==> src/rtl/regfile_dump_reader.sv <==
// regfile_dump_reader
// Walks an inclusive register address range through one register-file read
// port. Each word is captured and presented as {out_addr, out_data} on a
// valid/ready stream. Ranges wrap modulo 2**ADDR_W, so first > last is
// legal. The block only reads the register file.
module regfile_dump_reader #(
    parameter int ADDR_W = 5,
    parameter int DATA_W = 32
) (
    input  logic              clk,
    input  logic              rst_n,
    input  logic              start,
    input  logic              abort,
    input  logic [ADDR_W-1:0] first_addr,
    input  logic [ADDR_W-1:0] last_addr,
    output logic [ADDR_W-1:0] rd_addr,
    input  logic [DATA_W-1:0] rd_data,
    output logic              out_valid,
    input  logic              out_ready,
    output logic [ADDR_W-1:0] out_addr,
    output logic [DATA_W-1:0] out_data,
    output logic              busy,
    output logic              done
);

    localparam logic [1:0] IDLE = 2'd0;
    localparam logic [1:0] READ = 2'd1;
    localparam logic [1:0] SEND = 2'd2;
    localparam logic [1:0] DONE = 2'd3;

    logic [1:0]        state;
    logic [1:0]        state_nxt;
    logic [ADDR_W-1:0] cur;
    logic [ADDR_W-1:0] last;
    logic              handshake;
    logic              at_last;

    assign handshake = out_valid & out_ready;
    assign at_last   = (cur == last);

    // cur is itself a register, so the read address is held for the whole READ cycle.
    assign rd_addr = cur;

    // State decode: both flags come straight from the state register.
    assign busy = (state != IDLE);
    assign done = (state == DONE);

    // Next-state selection; abort overrides everything, including start in IDLE.
    always_comb begin
        state_nxt = state;
        if (abort) begin
            state_nxt = IDLE;
        end else begin
            case (state)
                IDLE: if (start) state_nxt = READ;
                READ: state_nxt = SEND;
                SEND: if (handshake) state_nxt = at_last ? DONE : READ;
                DONE: state_nxt = IDLE;
                default: state_nxt = IDLE;
            endcase
        end
    end

    // State register.
    always_ff @(posedge clk or negedge rst_n) begin
        if (!rst_n) state <= IDLE;
        else        state <= state_nxt;
    end

    // Range walk: latch the range on an accepted start, advance after each accepted word.
    always_ff @(posedge clk or negedge rst_n) begin
        if (!rst_n) begin
            cur  <= '0;
            last <= '0;
        end else if (!abort) begin
            if (state == IDLE && start) begin
                cur  <= first_addr;
                last <= last_addr;
            end else if (state == SEND && handshake && !at_last) begin
                cur <= cur + ADDR_W'(1);
            end
        end
    end

    // Output valid: raised when a word is captured, dropped on handshake or abort.
    always_ff @(posedge clk or negedge rst_n) begin
        if (!rst_n) begin
            out_valid <= 1'b0;
        end else if (abort) begin
            out_valid <= 1'b0;
        end else if (state == READ) begin
            out_valid <= 1'b1;
        end else if (state == SEND && handshake) begin
            out_valid <= 1'b0;
        end
    end

    // Word capture: snapshot of the register at the READ cycle, held through SEND.
    always_ff @(posedge clk or negedge rst_n) begin
        if (!rst_n) begin
            out_addr <= '0;
            out_data <= '0;
        end else if (state == READ && !abort) begin
            out_addr <= cur;
            out_data <= rd_data;
        end
    end

endmodule

==> config.mk <==
export PLATFORM = asap7
export DESIGN_NAME = regfile_dump_reader
export DESIGN_NICKNAME = d
export VERILOG_FILES = /design/src/rtl/regfile_dump_reader.sv
export SDC_FILE = /design/constraint.sdc
export NUM_CORES = 1
export LEC_CHECK = 0
export BUFFER_PORTS_ARGS = -buffer_cell BUFx2_ASAP7_75t_R
export CAP_MARGIN = 40
export CORE_ASPECT_RATIO = 1.2
export CORE_MARGIN = 1.5
export CORE_UTILIZATION = 30
export CORNER = BC
export DETAILED_ROUTE_END_ITERATION = 7
export HOLD_SLACK_MARGIN = 2.0
export PLACE_DENSITY_LB_ADDON = 0.08
export SKIP_LAST_GASP = 1
export SLEW_MARGIN = 30
export SYNTH_ARGS = -nofsm -noshare
export SYNTH_HDL_FRONTEND = slang
export SYNTH_SLANG_ARGS = --single-unit
==> constraint.sdc <==
# times in ps, capacitances in fF
create_clock -name clk -period 250 [get_ports clk]
set_clock_uncertainty 20 [all_clocks]
set_input_delay 50 -clock clk [delete_from_list [all_inputs] [get_ports clk]]
set_output_delay 50 -clock clk [all_outputs]
set_load 2 [all_outputs]
==> results of run 1 <==
worst min-delay path by stage:
stage                     slack [ps]        start      endpoint
after global placement            27  out_data[4]   out_data[4]
after detailed placement          27   rd_addr[4]    rd_addr[4]
final                              8  rd_data[27]  out_data[27]
after floorplan                   13        rst_n       last[0]
after CTS                          7  rd_data[28]  out_data[28]
after global routing               5  rd_data[27]  out_data[27]
cells in the mapped netlist:
cell         number
AND5x1            1
NAND2x1           8
AOI21x1           1
AO221x1           2
BUFx6f            1
INVx1            50
INVx2             1
AND4x1            1
AND2x4            1
XOR2x1            1
BUFx2             8
OR2x2             2
TIEHIx1           1
OR3x2             1
AOI211x1          1
AO21x1           39
BUFx3             5
OA22x2            3
OA21x2            8
AO32x1            1
OA31x2            1
NOR3x1            1
XOR2x2            2
AND3x1            3
DFFASRHQNx1      50
OAI22x1           3
NOR2x1            9
OR3x1             4
OA211x2           3
OAI21x1           1
AND2x2           32
AOI22x1           1
flip-flops by register name, summed over array words and instances, names as in the netlist:
register,cells
out_valid,1
out_addr,5
state,2
rd_addr,5
last,5
out_data,32
final cells by class:
class	count	share of cell area
tap	86	0.0525
inverter	51	0.0470
multi-input combinational	130	0.268
sequential	50	0.397
timing repair buffer	109	0.169
tie	50	0.0458
clock buffer	8	0.0207
what timing repair did:
| action | 4_1_cts | 5_1_grt |
|---|---|---|
| resized for setup | 0 | 0 |
| hold endpoints to repair | 8 | 0 |
| hold buffers | 9 | 0 |
power by group:
| part | internal [mW] | total, mW | switching, mW | leakage, nW |
|---|---|---|---|---|
| combinational | 0.212 | 0.426 | 0.215 | 15.5 |
| clock | 0.0981 | 0.191 | 0.0929 | 0.805 |
| sequential | 0.384 | 0.430 | 0.0463 | 5.71 |
| total | 0.693 | 1.05 | 0.354 | 22.0 |
kinds of logic after synthesis:
group,share of synthesized area
AO/OA/AOI/OAI,0.188
XOR/XNOR,0.0141
buffers and inverters,0.0968
flip-flops,0.538
other,0.00124
AND/OR/NAND/NOR,0.162
routing by layer:
metal  vias up  track usage  routed length [um]
M5           2       0.0263                  52
M7           -            0                   0
M2        1392        0.114                 331
M3         134       0.0887                 334
M4          54       0.0202                  68
M6           0            0                   0
M1        1017            -                   -
worst register-to-register path, stage by stage (launching register included):
cell	delay, ps
DFFASRHQNx1	63
INVx1	22
AND3x1	25
BUFx3	31
AND2x2	26
AO21x1	12
through the flow:
step                std cells  hold WS, ps  area, um^2   util  power (mW)
CTS                       484         6.63        47.8  0.419        1.06
global route              484         4.89        47.8  0.419        1.09
floorplan                 295         13.1        37.4      -       0.726
finish                    484         7.87        47.8  0.419        1.05
global placement          467         27.5        46.1  0.404       0.867
detailed placement        467         27.5        46.1  0.404       0.867
==> results.py, run 1 <==
metrics = {
    "finish": {
        "drive_above_1_share": 0.430,
        "final_common_cell": "BUFx2",
        "layout_common_cells": "BUFx2, INVx1, DFFASRHQNx1, TIEHIx1, AO21x1",
        "diodes": 0,
        "multi_input_area_um2": 12.8,
        "fillCellCount": 646,
        "finalNetCount": 444,
        "seq_area_um2": 19.0,
        "areaGrowthSynthToFinish_pct": 35.6,
    },
    "global_route": {
        "first_global_vias": 2407,
        "grt_overflow": 0,
        "grt_use_total": 0.0503,
        "grt_max_degree": 51,
        "grt_pass1_wl_um": 1240,
    },
    "sta": {
        "maxSlewHeadroom": 0.484,
        "worst_pin_slew_ps": 165,
        "period_share": 0.863,
        "fin_crit_ps": 216,
        "fmax_mhz": 4640,
        "hold_viol": 0,
        "setup_tns_ps": 0,
        "setup_violations": 0,
        "report.final.slew_viol_count": 0,
        "rsz0062_at_grt": "no",
        "worst_slack_ps": 34.3,
    },
    "setup_path": {
        "crit_type": "reg -> out",
        "critPathLaunch": "rd_addr[0]",
        "endpoint_kind": "output port",
        "critPathRequiredTime_ps": 180,
        "critPathLaunchType": "flop",
        "crit_slowest_cell": "DFFASRHQNx1",
        "path_delay_family": "buffers and inverters",
        "slowest_delay_ps": 48,
        "r2r_start": "state[0]",
        "ff2ff_setup_slack_ps": 39,
        "r2r_cells": 5,
        "critPathArrivalTime_ps": 146,
        "crit_end": "rd_addr[0]",
        "worst-path-max-fanout": 7,
        "r2r_end": "out_data[12]",
        "path_buf_inv": 3,
        "cp_cell_sequence": "BUFx3 -> INVx1 -> BUFx2",
        "cp.depth": 3,
    },
    "clocking": {
        "clock-sinks": 50,
        "cts-root-buf": "BUFx4",
        "cts_made_buffers": 5,
        "post_cts.repair.setup_buffers": 0,
        "cts_buffer_depth": 2,
        "cts.reportedPaths.clkPinSlew_ps": 21,
        "cts_tree": "done",
        "insertion_delay_ps": 44,
        "cts_htree_levels": 2,
    },
    "yosys": {
        "syn_area_um2": 35.2,
        "yosys_warnings": 1,
        "synth_top_area_frac": 0.538,
        "yosys_register_bits": 50,
        "synthCells": 246,
        "yosysTopAreaCell": "DFFASRHQNx1",
        "ys_types": 32,
        "ys_seq_area_frac": 0.538,
        "syn_avg_cell_area_um2": 0.143,
        "synthTopCellsByArea": "DFFASRHQNx1, AO21x1, AND2x2, INVx1, OA21x2",
    },
    "route": {
        "dr.pass1.iters": 2,
        "drtIter0Drc": 43,
        "drc": 0,
        "wl_per_cell_um": 1.63,
        "vias_per_cell": 5.37,
        "vias": 2599,
        "totalWireLength_um": 787,
        "ant_nets": 0,
    },
    "status": {
        "outcome": "finished, final reports clean",
    },
    "placed_design": {
        "place_ws_ps": 34.1,
        "hpwl_um": 600,
        "port-buffer-count": 91,
        "finalWeightedCongestion": 0.508,
    },
    "floorplanning": {
        "core_area_um2": 114,
        "die_area_um2": 192,
        "num_rows": 43,
        "initial_core_util": 0.309,
        "pin_count": 92,
        "die_w_um": 12.9,
        "die_y_um": 14.9,
    },
    "worst_hold_path": {
        "hold_class": "in -> reg",
        "hold_depth": 3,
    },
    "power": {
        "peakVddDrop_mv": 5.60,
        "leakage_nw": 22.0,
        "power_density_nw_per_um2": 21900,
    },
    "flow_run": {
        "max-cap-violations": 0,
    },
}
No activity file was read; power rests on OpenSTA's default activity.
==> inputs of run 2 (changes only) <==
--- a/config.mk
+++ b/config.mk
@@ -5,6 +5,7 @@
 export SDC_FILE = /design/constraint.sdc
 export NUM_CORES = 1
 export LEC_CHECK = 0
+export ABC_AREA = 1
 export BUFFER_PORTS_ARGS = -buffer_cell BUFx2_ASAP7_75t_R
 export CAP_MARGIN = 40
 export CORE_ASPECT_RATIO = 1.2
==> results.py, run 2 <==
metrics = {
    "setup_path": {
        "critPathLaunchType": "flop",
        "endpoint_kind": "output port",
        "crit_type": "reg -> out",
        "critPathRequiredTime_ps": 180,
        "critPathArrivalTime_ps": 155,
        "worst-path-max-fanout": 6,
    },
    "yosys": {
        "synthArstFlopShare": 1.00,
        "yosys_warnings": 1,
        "synth_common_cells": "NOR2x1, DFFASRHQNx1, AO21x1",
        "synth_top_area_frac": 0.516,
        "synthCells": 258,
        "synthTopCellsByArea": "DFFASRHQNx1, NOR2x1, AO21x1, INVx1, NAND2x1",
        "ys_types": 24,
        "yosys_register_bits": 50,
        "syn_area_um2": 36.7,
        "yosysTopAreaCell": "DFFASRHQNx1",
        "syn_avg_cell_area_um2": 0.142,
        "yosysMostFrequentCell": "NOR2x1",
        "ys.flop_type": "DFFASRHQNx1",
        "ys_seq_area_frac": 0.516,
    },
    "sta": {
        "period_share": 0.901,
        "maxSlewHeadroom": 0.759,
        "report.final.slew_viol_count": 0,
        "rsz0062_at_grt": "no",
        "setup_violations": 0,
        "fmax_mhz": 4440,
        "fin_crit_ps": 225,
        "worst_slack_ps": 24.8,
        "setup_tns_ps": 0,
        "worst_pin_slew_ps": 77.2,
        "hold_viol": 0,
    },
    "floorplanning": {
        "die_y_um": 15.1,
        "core_area_um2": 119,
        "num_rows": 44,
        "die_w_um": 13.1,
        "pin_count": 92,
        "die_area_um2": 198,
        "initial_core_util": 0.308,
    },
    "global_route": {
        "grt_use_total": 0.0498,
        "first_global_vias": 2647,
        "grt_overflow": 0,
        "use_m4": 0.0197,
        "grt_max_degree": 49,
        "grt_pass1_wl_um": 1250,
        "grt.m2_usage": 0.107,
        "gr-usage-m3": 0.0936,
        "grt_busiest_layer": "M2",
    },
    "finish": {
        "top_register": "out_data",
        "areaGrowthSynthToFinish_pct": 39.5,
        "drive_above_1_share": 0.374,
        "diodes": 0,
        "layout_common_cells": "BUFx2, NOR2x1, DFFASRHQNx1, TIEHIx1, AO21x1",
        "final_common_cell": "BUFx2",
        "finalNonFillerCells": 526,
        "largest_reg_flops": 32,
        "finalNetCount": 484,
    },
    "power": {
        "power_mw": 1.51,
        "peakVddDrop_mv": 6.53,
        "power_density_nw_per_um2": 29400,
        "leakage_nw": 23.2,
    },
    "clocking": {
        "cts_tree": "done",
        "cts-root-buf": "BUFx4",
        "cts.reportedPaths.clkPinSlew_ps": 21,
        "clock-sinks": 50,
        "cts_htree_levels": 2,
        "cts_buffer_depth": 2,
        "cts_made_buffers": 5,
        "insertion_delay_ps": 43,
    },
    "placed_design": {
        "place_ws_ps": 34.8,
        "port-buffer-count": 91,
        "hpwl_um": 597,
        "dp.cells": 479,
        "finalWeightedCongestion": 0.498,
    },
    "route": {
        "vias": 2622,
        "drtIter0Drc": 36,
        "drc": 0,
        "vias_per_cell": 4.98,
        "wl_per_cell_um": 1.50,
        "dr.pass1.iters": 2,
        "ant_nets": 0,
        "totalWireLength_um": 787,
    },
    "flow_run": {
        "max-cap-violations": 0,
    },
    "worst_hold_path": {
        "hold_class": "in -> async",
    },
    "status": {
        "outcome": "finished, final reports clean",
    },
}
run 2: cell count changes in the layout (fill, tap and decap cells not counted), moves of 4 or more:
cell / before / now
XNOR2x2: 0 / 6
AND2x2: 32 / 3
BUFx2: 101 / 130
NAND3x1: 0 / 5
BUFx3: 9 / 2
NAND2x1: 8 / 16
NOR2x1: 9 / 52
INVx1: 50 / 46
AO21x1: 39 / 48
OA21x2: 8 / 0
OR3x1: 4 / 0
run 2: where the power goes:
part / switching (mW) / total [mW] / internal (mW)
Clock: 0.0999 / 0.170 / 0.0706
Sequential: 0.116 / 0.597 / 0.482
Combinational: 0.353 / 0.738 / 0.385
run 2: cell type report:
cell class,instances,area [um^2]
Multi-Input combinational cell,146,14.4
Timing Repair Buffer,134,9.94
Tap cell,88,2.57
Clock inverter,2,0.146
Fill cell,656,68.1
Tie cell,50,2.19
Inverter,50,2.29
Clock buffer,6,0.685
Sequential cell,50,19.0
run 2: worst paths after layout:
check | start | to | slack, ps | depth (start not counted)
worst max-delay path | state[1] | busy | 25 | 2
max in group asynchronous | rst_n | out_data[12] | 155 | 3
worst max register to register | state[1] | rd_addr[3] | 31 | 8
worst min register to register | out_data[24] | out_data[24] | 33 | 2
min in group clk | abort | out_valid | 8 | 3
worst min-delay path | rst_n | out_data[29] | 4 | 2
run 2: repair_timing:
| item | CTS | global route |
|---|---|---|
| endpoints found under the hold margin | 55 | 0 |
| gates resized for setup | 0 | 0 |
| setup buffers | 0 | 0 |
| hold buffers | 39 | 0 |
run 2: kinds of logic (layout without fill, tap and decap cells):
kind of cell | count (synthesis) | after routing | share of synthesized area
xor+xnor | 7 | 7 | 0.0306
buf+inv | 61 | 192 | 0.0894
other cells | 1 | 50 | 0.00119
simple gates | 85 | 85 | 0.228
compound gates | 54 | 54 | 0.135
flops | 50 | 50 | 0.516
run 2: metrics by stage:
stage	utilization	area (um^2)	hold slack [ps]
2_1_floorplan	-	38.9	13.1
3_3_place_gp	0.398	47.5	32.6
3_5_place_dp	0.398	47.5	32.8
4_1_cts	0.429	51.2	4.02
5_1_grt	0.429	51.2	2.79
6_report	0.429	51.2	3.99
run 2: per-layer routing:
| metal | wire length (um) | vias up |
|---|---|---|
| M3 | 347 | 123 |
| M1 | - | 1082 |
| M7 | 0 | - |
| M2 | 317 | 1365 |
| M6 | 0 | 0 |
| M5 | 56 | 0 |
| M4 | 66 | 52 |
run 2: worst max-delay path: stages, from the launching register on:
cell         delay [ps]
DFFASRHQNx1          66
NAND2x1              25
BUFx2                20
